[src/rtl/mem_ls_responder.sv]
// Memory-side responder: synchronizes the CPU request, issues a single memory
// access, waits for the matching valid (or a timeout) and returns ack/rdata/err.
module mem_ls_responder #(
  parameter int unsigned DATA_SIZE      = 32,
  parameter int unsigned ADDR_SIZE      = 11,
  parameter int unsigned SYNC_STAGES    = 2,
  parameter int unsigned TIMEOUT_CYCLES = 16
) (
  input  logic                 clk,
  input  logic                 resetn,
  input  logic                 cpu_req,
  input  logic                 cpu_we,
  input  logic [ADDR_SIZE-1:0] cpu_adrs,
  input  logic [DATA_SIZE-1:0] cpu_wdata,
  output logic                 cpu_ack,
  output logic [DATA_SIZE-1:0] cpu_rdata,
  output logic                 cpu_err,
  output logic                 mem_r_en,
  output logic [ADDR_SIZE-1:0] mem_r_adrs,
  input  logic                 mem_r_valid,
  input  logic [DATA_SIZE-1:0] mem_r_data,
  output logic                 mem_w_en,
  output logic [ADDR_SIZE-1:0] mem_w_adrs,
  output logic [DATA_SIZE-1:0] mem_w_data,
  input  logic                 mem_w_valid
);

  localparam int unsigned CNT_W = (TIMEOUT_CYCLES > 2) ? $clog2(TIMEOUT_CYCLES) : 1;
  localparam logic [CNT_W-1:0] CNT_LAST = CNT_W'(TIMEOUT_CYCLES - 1);

  typedef enum logic [1:0] {
    IDLE  = 2'd0,
    ISSUE = 2'd1,
    WAIT  = 2'd2,
    ACK   = 2'd3
  } state_t;

  state_t                 state, state_d;
  logic [SYNC_STAGES-1:0] req_sync;
  logic                   req_s;
  logic                   cmd_we, cmd_we_d;
  logic [CNT_W-1:0]       cnt, cnt_d;
  logic                   valid;

  logic                   ack_d, err_d, r_en_d, w_en_d;
  logic [DATA_SIZE-1:0]   rdata_d, w_data_d;
  logic [ADDR_SIZE-1:0]   r_adrs_d, w_adrs_d;

  assign req_s = req_sync[SYNC_STAGES-1];
  // Only the valid belonging to the captured operation counts.
  assign valid = cmd_we ? mem_w_valid : mem_r_valid;

  // Request synchronizer; the only path from the CPU clock domain.
  always_ff @(posedge clk or negedge resetn) begin
    if (!resetn) req_sync <= '0;
    else         req_sync <= {req_sync[SYNC_STAGES-2:0], cpu_req};
  end

  // State, command, counter and all output registers.
  always_ff @(posedge clk or negedge resetn) begin
    if (!resetn) begin
      state      <= IDLE;
      cmd_we     <= 1'b0;
      cnt        <= '0;
      cpu_ack    <= 1'b0;
      cpu_rdata  <= '0;
      cpu_err    <= 1'b0;
      mem_r_en   <= 1'b0;
      mem_r_adrs <= '0;
      mem_w_en   <= 1'b0;
      mem_w_adrs <= '0;
      mem_w_data <= '0;
    end else begin
      state      <= state_d;
      cmd_we     <= cmd_we_d;
      cnt        <= cnt_d;
      cpu_ack    <= ack_d;
      cpu_rdata  <= rdata_d;
      cpu_err    <= err_d;
      mem_r_en   <= r_en_d;
      mem_r_adrs <= r_adrs_d;
      mem_w_en   <= w_en_d;
      mem_w_adrs <= w_adrs_d;
      mem_w_data <= w_data_d;
    end
  end

  // Next-state and next-output logic; outputs are computed one cycle ahead.
  always_comb begin
    state_d  = state;
    cmd_we_d = cmd_we;
    cnt_d    = cnt;
    ack_d    = cpu_ack;
    rdata_d  = cpu_rdata;
    err_d    = cpu_err;
    r_en_d   = 1'b0;
    w_en_d   = 1'b0;
    r_adrs_d = mem_r_adrs;
    w_adrs_d = mem_w_adrs;
    w_data_d = mem_w_data;

    unique case (state)
      IDLE: begin
        if (req_s) begin
          // Buses are sampled here, once req is seen synchronized high.
          cmd_we_d = cpu_we;
          if (cpu_we) begin
            w_en_d   = 1'b1;
            w_adrs_d = cpu_adrs;
            w_data_d = cpu_wdata;
          end else begin
            r_en_d   = 1'b1;
            r_adrs_d = cpu_adrs;
          end
          state_d = ISSUE;
        end
      end
      ISSUE: begin
        cnt_d   = '0;
        state_d = WAIT;
      end
      WAIT: begin
        if (valid) begin
          if (!cmd_we) rdata_d = mem_r_data;
          err_d   = 1'b0;
          ack_d   = 1'b1;
          state_d = ACK;
        end else if (cnt == CNT_LAST) begin
          if (!cmd_we) rdata_d = '0;
          err_d   = 1'b1;
          ack_d   = 1'b1;
          state_d = ACK;
        end else begin
          cnt_d = cnt + CNT_W'(1);
        end
      end
      ACK: begin
        if (!req_s) begin
          ack_d   = 1'b0;
          state_d = IDLE;
        end
      end
      default: state_d = IDLE;
    endcase
  end

endmodule
[config.mk]
export PLATFORM = asap7
export DESIGN_NAME = mem_ls_responder
export DESIGN_NICKNAME = d
export VERILOG_FILES = /design/src/rtl/mem_ls_responder.sv
export SDC_FILE = /design/constraint.sdc
export NUM_CORES = 1
export LEC_CHECK = 0
export BUFFER_PORTS_ARGS = -buffer_cell BUFx2_ASAP7_75t_R
export CAP_MARGIN = 20
export CELL_PAD_IN_SITES_DETAIL_PLACEMENT = 0
export CELL_PAD_IN_SITES_GLOBAL_PLACEMENT = 1
export CORE_MARGIN = 1
export CORE_UTILIZATION = 40
export CORNER = TC
export DETAILED_ROUTE_END_ITERATION = 16
export MAX_ROUTING_LAYER = M5
export PLACE_DENSITY = 0.89
export SYNTH_ARGS = -nofsm -noshare
export SYNTH_HDL_FRONTEND = slang
export SYNTH_SLANG_ARGS = --single-unit
[constraint.sdc]
# times in ps, capacitances in fF
create_clock -name clk -period 297 [get_ports clk]
set_input_delay 44.55 -clock clk [delete_from_list [all_inputs] [get_ports clk]]
set_output_delay 44.55 -clock clk [all_outputs]
set_load 2 [all_outputs]
[asap7_excerpts/config.mk]
# From asap7/config.mk (excerpt)
# A value set with ?= is a default, which the design's own settings replace.
export DONT_USE_CELLS          = *x1p*_ASAP7* *xp*_ASAP7*
export DONT_USE_CELLS          += SDF* ICG*
export PLACE_DENSITY ?= 0.60
export MIN_ROUTING_LAYER       ?= M2
export MIN_CLK_ROUTING_LAYER   ?= M4
export MAX_ROUTING_LAYER       ?= M7
[asap7_excerpts/tech.lef]
# From asap7/lef/asap7_tech_1x_201209.lef (excerpt)
LAYER M2
  TYPE ROUTING ;
  DIRECTION HORIZONTAL ;
  WIDTH 0.018 ;
  PITCH 0.045 0.036 ;
END M2
LAYER M3
  TYPE ROUTING ;
  DIRECTION VERTICAL ;
  PITCH 0.036 ;
  WIDTH 0.018 ;
END M3
LAYER M4
  TYPE ROUTING ;
  DIRECTION HORIZONTAL ;
  PITCH 0.048 ;
  WIDTH 0.024 ;
END M4
LAYER M5
  TYPE ROUTING ;
  DIRECTION VERTICAL ;
  PITCH 0.048 ;
  WIDTH 0.024 ;
END M5
LAYER M6
  TYPE ROUTING ;
  DIRECTION HORIZONTAL ;
  PITCH 0.064 ;
  WIDTH 0.032 ;
END M6
LAYER M7
  TYPE ROUTING ;
  DIRECTION VERTICAL ;
  PITCH 0.064 ;
  WIDTH 0.032 ;
  TYPE ROUTING ;
  DIRECTION VERTICAL ;
END M7
# From asap7/lef/asap7sc7p5t_28_R_1x_220121a.lef (excerpt)
SITE asap7sc7p5t
  CLASS CORE ;
  SIZE 0.054 BY 0.270 ;
END asap7sc7p5t
[asap7_excerpts/setRC.tcl]
# From asap7/setRC.tcl (excerpt)
# Resistance in kohm and capacitance in fF, per um of wire. Final timing uses extracted values instead.
set_layer_rc -layer M2 -resistance 4.62311E-02 -capacitance 1.84542E-01
set_layer_rc -layer M3 -resistance 3.63251E-02 -capacitance 1.53955E-01
set_layer_rc -layer M4 -resistance 2.03083E-02 -capacitance 1.89434E-01
set_layer_rc -layer M5 -resistance 1.93005E-02 -capacitance 1.71593E-01
set_layer_rc -layer M6 -resistance 1.18619E-02 -capacitance 1.76146E-01
set_layer_rc -layer M7 -resistance 1.25311E-02 -capacitance 1.47030E-01
set_wire_rc -signal -resistance 3.23151E-02 -capacitance 1.73323E-01
set_wire_rc -clock -resistance 5.13971E-02 -capacitance 1.44549E-01
[asap7_excerpts/cells.lib]
/* An excerpt, not the whole library; the values are those that the flow read. It holds, for a
   selection of cell families, the type with the most instances after synthesis (run 1). Some cells
   of the worst setup path after layout (run 1) are included. Delay tables are given for some arcs
   of that path, cut to the rows and columns near its slews and loads. Of an arc's conditions, only
   those that set its delay on the path are kept. The other tables are samples, cut to their first
   index points. All files have the units and conditions of the first. Everything else is left out.
   */
/* asap7/lib/NLDM/asap7sc7p5t_AO_RVT_TT_nldm_211120.lib.gz */
library (asap7sc7p5t_AO_RVT_TT_nldm_211120) {
  delay_model : table_lookup;
  capacitive_load_unit (1,ff);
  leakage_power_unit : "1pW";
  time_unit : "1ps";
  voltage_unit : "1V";
  input_threshold_pct_fall : 50;
  input_threshold_pct_rise : 50;
  nom_temperature : 25;
  nom_voltage : 0.7;
  output_threshold_pct_fall : 50;
  output_threshold_pct_rise : 50;
  slew_lower_threshold_pct_fall : 10;
  slew_lower_threshold_pct_rise : 10;
  slew_upper_threshold_pct_fall : 90;
  slew_upper_threshold_pct_rise : 90;
  operating_conditions (PVT_0P7V_25C) {
    process : 1;
    temperature : 25;
    voltage : 0.7;
  }
  lu_table_template (delay_template_7x7_x1) {
    variable_1 : input_net_transition;
    variable_2 : total_output_net_capacitance;
  }
  power_lut_template (power_template_7x7_x1) {
    variable_1 : input_transition_time;
    variable_2 : total_output_net_capacitance;
  }
  cell (AO21x1_ASAP7_75t_R) {
    area : 0.08748;
    leakage_power () {
      value : 121.333;
    }
    pin (Y) {
      direction : output;
      function : "(A1 * A2) + (B)";
      timing () {
        related_pin : "B";
        timing_sense : positive_unate;
        timing_type : combinational;
        when : "(!A1 * A2)";
        cell_fall (delay_template_7x7_x1) {
          index_1 ("10, 20, 40");
          index_2 ("0.72, 1.44, 2.88");
          values ( \
            "22.0584, 25.1099, 30.3734", \
            "24.6174, 27.6486, 32.9208", \
            "28.9417, 32.0751, 37.433" \
          );
        }
      }
      internal_power () {
        related_pin : "B";
        when : "(!A1 * !A2)";
        rise_power (power_template_7x7_x1) {
          index_1 ("5, 10, 20");
          index_2 ("0.72, 1.44");
          values ( \
            "0.101072, 0.105126", \
            "0.096912, 0.100737", \
            "0.092836, 0.0960597" \
          );
        }
      }
    }
    pin (A1) {
      direction : input;
      capacitance : 0.556025;
    }
    pin (A2) {
      direction : input;
      capacitance : 0.57002;
    }
    pin (B) {
      direction : input;
      capacitance : 0.570737;
    }
  }
}
/* asap7/lib/NLDM/asap7sc7p5t_INVBUF_RVT_TT_nldm_220122.lib.gz */
library (asap7sc7p5t_INVBUF_RVT_TT_nldm_211120) {
  lu_table_template (delay_template_7x7_x1) {
    variable_1 : input_net_transition;
    variable_2 : total_output_net_capacitance;
  }
  cell (BUFx24_ASAP7_75t_R) {
    area : 0.4374;
    pin (Y) {
      direction : output;
      function : "A";
      timing () {
        related_pin : "A";
        timing_sense : positive_unate;
        timing_type : combinational;
        cell_rise (delay_template_7x7_x1) {
          index_1 ("20, 40, 80, 160");
          index_2 ("23.04, 46.08, 92.16, 184.32");
          values ( \
            "30.7512, 36.404, 46.5352, 65.8033", \
            "37.2631, 42.9303, 53.0591, 72.3072", \
            "46.7729, 52.5725, 62.8404, 82.0811", \
            "60.0321, 66.0788, 76.4984, 95.9579" \
          );
        }
      }
    }
    pin (A) {
      direction : input;
      capacitance : 2.35026;
    }
  }
  cell (INVx1_ASAP7_75t_R) {
    area : 0.04374;
    leakage_power () {
      value : 51.1588;
    }
    pin (Y) {
      direction : output;
      function : "!A";
      timing () {
        related_pin : "A";
        timing_sense : negative_unate;
        timing_type : combinational;
        cell_rise (delay_template_7x7_x1) {
          index_1 ("40, 80, 160");
          index_2 ("1.44, 2.88, 5.76");
          values ( \
            "20.6986, 28.2361, 39.9619", \
            "28.1233, 38.7407, 54.3196", \
            "38.3047, 53.061, 74.7708" \
          );
        }
      }
    }
    pin (A) {
      direction : input;
      capacitance : 0.619928;
    }
  }
}
/* asap7/lib/NLDM/asap7sc7p5t_SEQ_RVT_TT_nldm_220123.lib */
library (asap7sc7p5t_SEQ_RVT_TT_nldm_220123) {
  lu_table_template (delay_template_7x7) {
    variable_1 : input_net_transition;
    variable_2 : total_output_net_capacitance;
  }
  power_lut_template (passive_power_template_7x1) {
    variable_1 : input_transition_time;
  }
  cell (DFFASRHQNx1_ASAP7_75t_R) {
    area : 0.37908;
    leakage_power () {
      value : 288.555;
    }
    pin (QN) {
      direction : output;
      function : "IQN";
      timing () {
        related_pin : "CLK";
        timing_sense : non_unate;
        timing_type : rising_edge;
        cell_fall (delay_template_7x7) {
          index_1 ("20, 40");
          index_2 ("2.88, 5.76");
          values ( \
            "72.3062, 85.7377", \
            "77.9739, 91.4094" \
          );
        }
      }
    }
    pin (CLK) {
      direction : input;
      capacitance : 0.462899;
      internal_power () {
        when : "(!D * !RESETN * !SETN * !QN)";
        rise_power (passive_power_template_7x1) {
          index_1 ("5, 10, 20");
          values ( \
            "0.267014, 0.264108, 0.259228" \
          );
        }
      }
    }
    pin (D) {
      direction : input;
      capacitance : 0.561679;
    }
    pin (RESETN) {
      direction : input;
      capacitance : 0.73979;
    }
    pin (SETN) {
      direction : input;
      capacitance : 1.07945;
    }
    ff (IQN,IQNN) {
      clear : "!SETN";
      clocked_on : "CLK";
      next_state : "!D";
      preset : "!RESETN";
    }
  }
}
/* asap7/lib/NLDM/asap7sc7p5t_SIMPLE_RVT_TT_nldm_211120.lib.gz */
library (asap7sc7p5t_SIMPLE_RVT_TT_nldm_211120) {
  lu_table_template (delay_template_7x7_x1) {
    variable_1 : input_net_transition;
    variable_2 : total_output_net_capacitance;
  }
  cell (AND4x1_ASAP7_75t_R) {
    area : 0.10206;
    pin (Y) {
      direction : output;
      function : "(A * B * C * D)";
      timing () {
        related_pin : "B";
        timing_sense : positive_unate;
        timing_type : combinational;
        cell_rise (delay_template_7x7_x1) {
          index_1 ("10, 20, 40, 80");
          index_2 ("2.88, 5.76, 11.52");
          values ( \
            "40.2012, 52.5087, 75.6358", \
            "42.3627, 54.6418, 77.7874", \
            "46.6872, 59.0501, 82.215", \
            "53.5603, 66.1227, 89.52" \
          );
        }
      }
    }
    pin (A) {
      direction : input;
      capacitance : 0.59462;
    }
    pin (B) {
      direction : input;
      capacitance : 0.552521;
    }
    pin (C) {
      direction : input;
      capacitance : 0.549304;
    }
    pin (D) {
      direction : input;
      capacitance : 0.567779;
    }
  }
  cell (NOR2x1_ASAP7_75t_R) {
    area : 0.08748;
    pin (Y) {
      direction : output;
      function : "(!A * !B)";
      timing () {
        related_pin : "B";
        timing_sense : negative_unate;
        timing_type : combinational;
        cell_fall (delay_template_7x7_x1) {
          index_1 ("40, 80, 160, 320");
          index_2 ("0.72, 1.44, 2.88");
          values ( \
            "15.2783, 19.5744, 26.2043", \
            "20.1884, 25.9605, 35.1044", \
            "26.9752, 34.8514, 47.2917", \
            "36.3657, 47.0843, 63.6853" \
          );
        }
      }
    }
    pin (A) {
      direction : input;
      capacitance : 1.00136;
    }
    pin (B) {
      direction : input;
      capacitance : 1.01718;
    }
  }
}
# Cells and area after synthesis (run 1), for the excerpt's cell types
synth_cells_by_type:
  columns: ["cell_type", "count", "area_um2"]
  rows:
  - ["DFFASRHQNx1", 99, 37.529]
  - ["INVx1", 99, 4.330]
  - ["AO21x1", 80, 6.998]
  - ["NOR2x1", 45, 3.937]
  - ["AND4x1", 33, 3.368]
  - ["types not in the excerpt (23)", 82, 8.442]
  - ["all cells", 438, 64.604]

# Worst setup path after layout (run 1), arc by arc
# Loads are pin plus wire capacitance. Wire resistance can move a delay away from a plain table lookup.
layout_launch:
  path_kind: "register -> register"
  launch_clock_arrival_ps: 65.6
layout_path_arcs:
  columns: ["cell_type", "pins", "edge_in_out", "wire_delay_in_ps", "input_transition_ps", "fanout", "output_load_fF", "arc_delay_ps", "t_out_ps"]
  rows:
  - ["DFFASRHQNx1", "CLK->QN", "rise->fall", 0.0, 26.8, 5, 4.11, 79.6, 145.2]
  - ["INVx1", "A->Y", "fall->rise", 0.7, 48.4, 3, 2.15, 26.2, 172.2]
  - ["AND4x1", "B->Y", "rise->rise", 0.2, 31.2, 2, 3.56, 47.5, 219.8]
  - ["BUFx24", "A->Y", "rise->rise", 0.5, 40.4, 87, 79.06, 37.9, 258.2]
  - ["NOR2x1", "B->Y", "rise->fall", 48.0, 154.1, 1, 0.80, 27.4, 333.6]
  - ["AO21x1", "B->Y", "fall->fall", 0.0, 30.9, 1, 0.61, 26.5, 360.1]
layout_path_end:
  arrival_time_ps: 360.1
  t_required_ps: 358.9
  path_slack_ps: -1.2

==> results of run 1 <==
[Yosys cell counts]
| cell type | count |
|---|---|
| DFFASRHQNx1_ASAP7_75t_R | 99 |
| INVx1_ASAP7_75t_R | 99 |
| AO21x1_ASAP7_75t_R | 80 |
| NOR2x1_ASAP7_75t_R | 45 |
| AND4x1_ASAP7_75t_R | 33 |
| AND2x2_ASAP7_75t_R | 13 |
| BUFx2_ASAP7_75t_R | 11 |
| AO21x2_ASAP7_75t_R | 10 |
| BUFx6f_ASAP7_75t_R | 7 |
| OR3x1_ASAP7_75t_R | 7 |
| AO32x1_ASAP7_75t_R | 4 |
| NAND2x1_ASAP7_75t_R | 4 |
| OA21x2_ASAP7_75t_R | 4 |
| BUFx4f_ASAP7_75t_R | 3 |
| BUFx12f_ASAP7_75t_R | 2 |
| BUFx3_ASAP7_75t_R | 2 |
| INVx2_ASAP7_75t_R | 2 |
| OR2x2_ASAP7_75t_R | 2 |
| OR5x1_ASAP7_75t_R | 2 |
| AND2x4_ASAP7_75t_R | 1 |
| AND3x1_ASAP7_75t_R | 1 |
| AO211x2_ASAP7_75t_R | 1 |
| AOI21x1_ASAP7_75t_R | 1 |
| INVx4_ASAP7_75t_R | 1 |
| OA211x2_ASAP7_75t_R | 1 |
| OAI21x1_ASAP7_75t_R | 1 |
| OR4x1_ASAP7_75t_R | 1 |
| TIEHIx1_ASAP7_75t_R | 1 |
[worst max path at each step]
stage / to / slack, ps / cells past startpoint
3_3_place_gp: mem_r_adrs[7] / 50 / 4
3_5_place_dp: mem_w_data[9] / 43 / 4
2_1_floorplan: mem_w_data[15] / 67 / 6
6_report: mem_w_data[5] / -1 / 5
5_1_grt: mem_w_data[31] / 3 / 5
4_1_cts: mem_r_adrs[9] / 39 / 4
[report_power, final]
part	leakage, nW	switching [W]	internal [W]
Sequential	16.9	0.000102	0.000640
Combinational	36.7	0.000457	0.000438
Clock	2.23	0.000128	0.000101
Total	55.8	0.000686	0.00118
[cells by family after synthesis]
group | share of synthesized area, %
DFF | 58.1
buffers and inverters | 11.5
AOI/OAI and AO/OA | 14.7
and+or+nand+nor | 15.7
other | 0.0677
[repair_timing]
| action | in CTS | in global routing |
|---|---|---|
| setup buffers | 0 | 0 |
| hold buffers | 49 | 0 |
| gates resized for setup | 0 | 0 |
| endpoints found under the hold margin | 76 | 0 |
[stage by stage]
stage	instances	setup TNS, ps	setup WS (ps)	total power (W)	area [µm²]
2_1_floorplan	536	0	67.2	0.00137	68.9
3_3_place_gp	783	0	49.7	0.00163	82.4
3_5_place_dp	783	0	42.9	0.00164	82.4
4_1_cts	847	0	38.9	0.00187	87.8
5_1_grt	847	0	2.90	0.00194	87.8
6_report	847	-1.45	-1.22	0.00187	87.8
[routing by layer]
| layer | up-vias | share of wire, % | GRT usage, % |
|---|---|---|---|
| M2 | 2648 | 38 | 19.0 |
| M6 | 0 | 0 | - |
| M4 | 89 | 12 | 3.46 |
| M1 | 1909 | - | - |
| M5 | 0 | 5.3 | 3.32 |
| M3 | 335 | 45 | 16.4 |
| M7 | - | 0 | - |
[worst reg2reg max path: stages (launching register included)]
cell                     delay [ps]
DFFASRHQNx1_ASAP7_75t_R          80
INVx1_ASAP7_75t_R                27
AND4x1_ASAP7_75t_R               48
BUFx24_ASAP7_75t_R               38
NOR2x1_ASAP7_75t_R               75
AO21x1_ASAP7_75t_R               27
[sequential cells by signal, summed over array words and instances (netlist names)]
signal and flops:
mem_w_data 32, req_sync 2, cpu_ack 1, mem_w_adrs 11, state 2, mem_w_en 1
cpu_err 1, cmd_we 1, mem_r_adrs 11, cpu_rdata 32, mem_r_en 1, cnt 4
[layout make-up]
type	count	area share, %
tie cells	99	4.93
clock buffers	12	1.74
flip-flops and latches	99	42.8
well taps	92	3.06
repair buffers	229	19.7
multi-input cells	211	22.4
clock inverters	3	0.249
inverters	102	5.17
==> reports/results.ini, run 1 <==
[grt]
grt_pass1_wl_um=2350
grt_start_max_net_pins=88
grt-ovfl-total=0
groute.usage.overall_pct=11.1
grt_pass1_vias=4833

[min_path]
hold_path_depth=3
hp-start=mem_r_data[27]
min_delay_worst_endpoint=cpu_rdata[27]
min_path_type=input pin to register

[timing]
tcrit_tclk_final_pct=100
setup_viol_count_final=2
rsz0062_at_grt=no
final_critical_path_setup_slack_ps=-1.22
final.hold.worst_slack_ps=6.26
max_freq_ghz=3.35
final-max-slew-violation-count=0
report.final.hold_viol_count=0
timing_worst_slew_pin_value_ps=154
skew_ps=5.50
finalCriticalPeriod_ps=298
relSlewSlack_pct=51.9

[run]
maxCapViolCount=0

[finish]
postLayoutCoreUtil_pct=55.9
num-nets-final=832
layout-area-overhead-vs-synth_pct=35.9
filler_cell_count=804
multi_input_area_um2=19.6
area_occupied_by_registers_um2=37.5
drive_above_1_share_pct=37.0
layout_commonest_cell=BUFx2_ASAP7_75t_R
antenna_cells=0
most-common-layout-cells=BUFx2_ASAP7_75t_R (218), INVx1_ASAP7_75t_R (99), DFFASRHQNx1_ASAP7_75t_R (99), TIEHIx1_ASAP7_75t_R (99), AO21x1_ASAP7_75t_R (80)

[synth]
avgSynthCellArea_um2=0.147
synth_seq_area_share_pct=58.1
post_synth_inst_count=438
netlist-cell-type-count=28
synth-warning-count=1
yosys-top-cells-area=DFFASRHQNx1_ASAP7_75t_R (58%), AO21x1_ASAP7_75t_R (11%), INVx1_ASAP7_75t_R (6.7%)
post_synth_instance_area_um2=64.6
synth.ff_latch_count=99
synth_largest_area_cell=DFFASRHQNx1_ASAP7_75t_R
synthDominantCellAreaShare_pct=58.1

[die]
initial_utilization_pct=41.2
io_pins=171
floorplan.rows=46
die_h_um=14.7
die_area_um2=216
die_x_um=14.7
core_um2=157

[power_and_ir_drop]
power_density_mw_per_mm2=21300
power_leakage_nw=55.8
ir_drop_mv=5.17

[critical_path]
worstSetupEndpointType=register
timing.critical_path.cells=INVx1, AND4x1, BUFx24, NOR2x1, AO21x1
worstPathArrival_ps=360
timing.critical_path.from=req_sync[1]
reg2regPathDepth=5
worst_ep_required_time_ps=359
ff2ff_setup_slack_ps=-1
worstPathMaxFanout=87
path_buf_inv=2
path_delay_family=flip-flops
regToRegStartpoint=req_sync[1]
setup.worst_path.class=register to register
rr_endpoint=mem_w_data[5]
critical_path_s_slowest_cell=DFFASRHQNx1_ASAP7_75t_R
critical-path-max-stage-delay_ps=80
start_kind=register

[clocking]
cts-root-to-sink-buffers=2
tritoncts_num_sinks=99
clock-root-buffer=BUFx4_ASAP7_75t_R
worstSkewPairLatency_ps=67
htree_levels=3
number_of_buffers_created_by_cts=9
cts_tree=done
cts.clk_slew.worst_paths_ps=28

[detailed_routing]
m3_length_um=669
routedWlPerCell_um=1.74
avgViaCountPerCell=5.88
firstDrtPassIters=3
via_count=4981
drtAntennaViolNets=0
drt_drc_violations_left=0
dr.first_iter.drc_count=143
routed_wirelength_um=1480
route.layer.m2.wl_um=555
wl_m4_um=175

[place]
dpl.hpwl_um=1090
io_buffer_count=170
globalplace.congestion=0.613

[run_status]
status=finished, violations left
failed_checks=negative setup slack

Power figures use the tool's default switching activity.
==> run 2: changes to the inputs <==
Settings changed: ABC_AREA set to 1, CORE_UTILIZATION 40 to 42, PLACE_DENSITY 0.89 to 0.9.
==> run 2 against run 1 <==
Effect of this change: the flow now finishes without violations; critical endpoint is now cpu_rdata[31]; non-clock buffer count down 33; final cell count increased by 6.3%; largest power group unchanged; critical path type unchanged; utilization shrank 1.3 points; worst setup slack improved by 18 ps.
==> reports/results.ini, run 2 <==
[power_and_ir_drop]
p_switching_w=0.000772
power.share.combinational_pct=52.2
power_leakage_nw=65.8
clockPowerShare_pct=12.6
share_of_total_power_consumed_by_net_switching_pct=41.5
cellInternalPower_w=0.00109
power_density_mw_per_mm2=19100
ir_drop_mv=5.34
pwr-share-seq_pct=35.2

[synth]
post_synth_inst_count=523
avgSynthCellArea_um2=0.147
synthDominantCellAreaShare_pct=48.8
ys.flop_type=DFFASRHQNx1_ASAP7_75t_R
yosys-top-cells-area=DFFASRHQNx1_ASAP7_75t_R (49%), NAND2x2_ASAP7_75t_R (6.6%), AO21x1_ASAP7_75t_R (6.5%)
synth-warning-count=1
post_synth_most_frequent_cells=INVx1_ASAP7_75t_R (113), DFFASRHQNx1_ASAP7_75t_R (99), AO21x1_ASAP7_75t_R (57)
asyncSetResetFlopFracSynth_pct=100
post_synth_instance_area_um2=76.9
synth_largest_area_cell=DFFASRHQNx1_ASAP7_75t_R
netlist-cell-type-count=27
synth_seq_area_share_pct=48.8
synth.ff_latch_count=99
synthMostInstantiatedCell=INVx1_ASAP7_75t_R

[place]
detailedPlace.worstSlack_ps=15.8
globalplace.congestion=0.597
post_dp_cell_area_um2=95.2
dpl.cell_count=876
dpl.hpwl_um=1170
io_buffer_count=170

[timing]
finalCriticalPeriod_ps=281
tcrit_tclk_final_pct=94.5
report.final.hold_viol_count=0
timing_worst_slew_pin_value_ps=138
rsz0062_at_grt=no
skew_ps=4.65
final_critical_path_setup_slack_ps=16.4
fin_setup_tns_ps=0
max_freq_ghz=3.56
relSlewSlack_pct=56.9
final-max-slew-violation-count=0
setup_viol_count_final=0

[detailed_routing]
firstDrtPassIters=4
routed_wirelength_um=1530
m3_length_um=632
drt_drc_violations_left=0
drtAntennaViolNets=0
route.layer.m2.wl_um=614
dr.first_iter.drc_count=162
via_count=5241
wl_m4_um=221
routedWlPerCell_um=1.70
avgViaCountPerCell=5.82

[critical_path]
reg2regPathDepth=7
critical-path-max-stage-delay_ps=91
rr_endpoint=cpu_rdata[31]
start_kind=register
critical_path_s_slowest_cell=DFFASRHQNx1_ASAP7_75t_R
worst_ep_required_time_ps=344
timing.critical_path.from=cmd_we
worstPathArrival_ps=328
worstSetupEndpointType=register
regToRegStartpoint=cmd_we
ff2ff_setup_slack_ps=16
setup.worst_path.class=register to register
worstPathMaxFanout=9
timing.critical_path.cells=INVx3, NAND2x2, NAND2x2, OAI21x1, BUFx3, NOR2x1, OAI21x1

[finish]
num-nets-final=878
layout_commonest_cell=BUFx2_ASAP7_75t_R
antenna_cells=0
layout_top_registers=cpu_rdata x32, mem_w_data x32
instances_no_fill=900
postLayoutCoreUtil_pct=54.7
drive_above_1_share_pct=36.5
layout-area-overhead-vs-synth_pct=27.0
stdcell_area_um2=97.6
most-common-layout-cells=BUFx2_ASAP7_75t_R (177), INVx1_ASAP7_75t_R (113), DFFASRHQNx1_ASAP7_75t_R (99), TIEHIx1_ASAP7_75t_R (99), AO21x1_ASAP7_75t_R (57)

[die]
io_pins=171
core_um2=179
die_x_um=15.5
die_area_um2=241
floorplan.rows=49
initial_utilization_pct=43.0
die_h_um=15.5

[grt]
grt_pass1_wl_um=2440
grt-ovfl-total=0
groute.usage.overall_pct=10.2
grt_pass1_vias=5022
grt_start_max_net_pins=42

[clocking]
post_cts_resized=0
worstSkewPairLatency_ps=66
tritoncts_num_sinks=99
cts_hold_buf=5
clock-root-buffer=BUFx4_ASAP7_75t_R
cts_setup_buffers=0
cts.clk_slew.worst_paths_ps=31
number_of_buffers_created_by_cts=9
cts-root-to-sink-buffers=2
htree_levels=3
cts_tree=done

[min_path]
min_delay_worst_endpoint=mem_w_data[0]
min_path_type=input pin to register
hold_path_depth=3
hp-start=cpu_wdata[0]

[run_status]
status=finished, final reports clean

[run]
maxCapViolCount=0

==> run 2: cell count changes after synthesis, moves of 10 or more <==
cell	previous run	this run
AO21x1_ASAP7_75t_R	80	57
INVx1_ASAP7_75t_R	99	113
AND3x1_ASAP7_75t_R	1	34
NAND2x2_ASAP7_75t_R	0	35
NAND3x1_ASAP7_75t_R	0	25
AO21x2_ASAP7_75t_R	10	0
NOR2x1_ASAP7_75t_R	45	26
AND4x1_ASAP7_75t_R	33	1
OAI21x1_ASAP7_75t_R	1	37
AND2x2_ASAP7_75t_R	13	32
==> run 2: kinds of logic after synthesis <==
kind of cell	Yosys count	share of synthesized area (%)
xor gates and xnor gates	1	0.209
AOI/OAI and AO/OA	103	13.4
DFF	99	48.8
and+or+nand+nor	173	26.3
buffers and inverters	146	11.2
other	1	0.0569
==> run 2: worst max path at each step <==
stage	to	slack (ps)	depth (start not counted)
after detailed placement	cpu_rdata[31]	16	7
after floorplan	cpu_rdata[5]	48	7
final	cpu_rdata[31]	16	7
after global routing	cpu_rdata[31]	9	7
after global placement	cpu_rdata[31]	21	7
after CTS	cpu_rdata[31]	17	7
==> run 2: power by group through the flow <==
stage	clock network [W]	logic [W]	registers (W)
after global routing	0.000251	0.00102	0.000664
after CTS	0.000241	0.000980	0.000657
after floorplan	0	0.000744	0.000660
after detailed placement	0	0.000975	0.000668
after global placement	0	0.000973	0.000665
final	0.000234	0.000971	0.000656
==> run 2: area by class of cell <==
type | count | area, µm²
clock buffer | 12 | 1.47
multi-input combinational | 277 | 30.7
sequential | 99 | 37.5
tap | 98 | 2.86
fill | 963 | 81.0
tie | 99 | 4.33
clock inverter | 4 | 0.379
inverter | 115 | 5.07
timing repair buffer | 196 | 15.3
==> run 2: worst max-delay path, delay by kind of cell, from the launching register on <==
kind | cells | cell delay, ps
buf+inv | 2 | 64
compound gates | 2 | 55
simple gates | 3 | 50
flops | 1 | 91
==> run 2: metal layers <==
layer	track usage, %	share of wire, %	vias to the layer above
M1	-	-	2042
M2	18.2	40	2823
M3	13.3	41	313
M7	-	0	-
M6	-	0	0
M4	4.64	14	63
M5	2.80	4.2	0
==> run 2: stage by stage <==
stage,hold WS [ps],total power (W)
3_3_place_gp,46.9,0.00164
5_1_grt,0.104,0.00193
4_1_cts,0.519,0.00188
3_5_place_dp,47.7,0.00164
6_report,5.34,0.00186
2_1_floorplan,23.4,0.00140
==> run 3: changes to the inputs <==
Settings changed: SETUP_SLACK_MARGIN set to 30.0.
==> run 3 against run 2 <==
Effect of this change: flip-flop and latch count stayed put; combinational power grew 2.6%; cell area up 0.66%; first-iteration DRC count decreased by 8.6%; die area unchanged; critical path type unchanged; critical path depth fell by 2; worst setup slack improved by 21 ps.
==> reports/results.ini, run 3 (synthesis gave the netlist of run 2 again) <==
[clocking]
cts.clk_slew.worst_paths_ps=31
cts-root-to-sink-buffers=2
worstSkewPairLatency_ps=66
number_of_buffers_created_by_cts=9
clock-root-buffer=BUFx4_ASAP7_75t_R
htree_levels=3
tritoncts_num_sinks=99
cts_tree=done

[finish]
layout-area-overhead-vs-synth_pct=27.8
antenna_cells=0
most-common-layout-cells=BUFx2_ASAP7_75t_R (177), INVx1_ASAP7_75t_R (113), DFFASRHQNx1_ASAP7_75t_R (99), TIEHIx1_ASAP7_75t_R (99), AO21x1_ASAP7_75t_R (57)
drive_above_1_share_pct=37.1
layout_top_registers=cpu_rdata x32, mem_w_data x32
num-nets-final=883
layout_commonest_cell=BUFx2_ASAP7_75t_R
instances_no_fill=905
postLayoutCoreUtil_pct=55.0
filler_cell_count=966

[critical_path]
reg2regPathDepth=5
worstSetupPathDepth=5
worstPathMaxFanout=32
critical-path-max-stage-delay_ps=79
critical_path_s_slowest_cell=DFFASRHQNx1_ASAP7_75t_R
worstSetupEndpointType=register
ff2ff_setup_slack_ps=38
start_kind=register
setup.worst_path.class=register to register
regToRegStartpoint=state[0]
path_delay_family=flip-flops
cp-endpoint=mem_w_data[15]
worst_ep_required_time_ps=346
path_common_cell=AND3x1_ASAP7_75t_R
path_buf_inv=2
worstPathArrival_ps=308
timing.critical_path.from=state[0]
rr_endpoint=mem_w_data[15]
timing.critical_path.cells=AND3x1, BUFx3, BUFx6f, AND3x1, AO21x1

[power_and_ir_drop]
ir_drop_mv=5.37
power_density_mw_per_mm2=19100
power_leakage_nw=66.7

[timing]
skew_ps=4.78
max_freq_ghz=3.85
timing_worst_slew_pin_value_ps=139
rsz0062_at_grt=no
final-max-slew-violation-count=0
setup_viol_count_final=0
tcrit_tclk_final_pct=87.4
fin_setup_tns_ps=0
relSlewSlack_pct=56.6
finalCriticalPeriod_ps=259
report.final.hold_viol_count=0

[run_status]
status=finished, final reports clean

[detailed_routing]
routed_wirelength_um=1540
via_count=5255
avgViaCountPerCell=5.81
m3_length_um=639
routedWlPerCell_um=1.70
uppermost_signal_routing_layer_after_detailed_routing=M5
firstDrtPassIters=4
route.layer.m2.wl_um=619
dr.first_iter.drc_count=148
drt_drc_violations_left=0
wl_m4_um=220
drtAntennaViolNets=0

[place]
io_buffer_count=170
dpl.hpwl_um=1170
dpl.cell_count=876
globalplace.congestion=0.597

[die]
die_area_um2=241
core_um2=179
initial_utilization_pct=43.0
die_x_um=15.5
die_h_um=15.5
io_pins=171
floorplan.rows=49

[grt]
grt_pass1_wl_um=2450
grt-ovfl-total=0
grt_start_max_net_pins=42
groute.usage.overall_pct=10.2
grt_pass1_vias=5049

[run]
maxCapViolCount=0

[min_path]
min_path_type=input pin to register

[run 3: changes by cell type in the layout (fill, tap and decap cells not counted), sizes merged]
cell,change
BUF,+5
[run 3: worst min path at each step]
| stage | from | to | slack [ps] | cells after the start |
|---|---|---|---|---|
| global route | cpu_wdata[16] | mem_w_data[16] | 0.1 | 3 |
| CTS | resetn | cpu_rdata[3] | 0.5 | 2 |
| detailed placement | req_sync[0] | req_sync[1] | 48 | 1 |
| floorplan | resetn | cmd_we | 23 | 0 |
| global placement | req_sync[0] | req_sync[1] | 47 | 1 |
| finish | cpu_wdata[0] | mem_w_data[0] | 5 | 3 |
[run 3: where the power goes]
group	switching, W	leakage [nW]	total [W]	internal [W]
logic	0.000584	48.2	0.000996	0.000412
registers	0.0000585	16.2	0.000650	0.000591
clock network	0.000136	2.32	0.000235	0.0000990
total	0.000779	66.7	0.00188	0.00110
[run 3: worst reg2reg max path, stage delays in order, from the launching register on]
cell and delay [ps]:
DFFASRHQNx1_ASAP7_75t_R 79, AND3x1_ASAP7_75t_R 44, BUFx3_ASAP7_75t_R 30, BUFx6f_ASAP7_75t_R 29, AND3x1_ASAP7_75t_R 43, AO21x1_ASAP7_75t_R 17
[run 3: stage by stage]
stage | hold WS [ps] | cell area (µm²) | worst slack [ps] | total power, W
after floorplan | 23.4 | 81.2 | 47.8 | 0.00140
after CTS | 0.519 | 97.7 | 32.8 | 0.00189
after global routing | 0.104 | 98.3 | 31.5 | 0.00195
final | 5.30 | 98.3 | 37.5 | 0.00188
after global placement | 46.9 | 95.2 | 21.3 | 0.00164
after detailed placement | 47.7 | 95.2 | 15.8 | 0.00164
[run 3: area by class of cell]
type	count	area, µm²	area share [%]
sequential	99	37.5	38.2
tap	98	2.86	2.91
tie	99	4.33	4.41
inverter	115	5.07	5.16
timing repair buffer	201	15.8	16.1
clock inverter	4	0.379	0.386
clock buffer	12	1.47	1.50
multi-input combinational	277	30.8	31.3
[run 3: metal layers]
layer | global-route usage [%] | up-vias
M6 | - | 0
M7 | - | -
M4 | 4.66 | 63
M5 | 2.75 | 0
M2 | 18.2 | 2821
M3 | 13.4 | 319
M1 | - | 2052
[run 3: timing repair]
| action | CTS | global route |
|---|---|---|
| hold endpoints to repair | 37 | 3 |
| pin swaps | 1 | 0 |
| endpoints found under the setup margin | 32 | 20 |
| setup buffers | 3 | 2 |
| gates resized for setup | 2 | 2 |
| hold buffers | 5 | 3 |
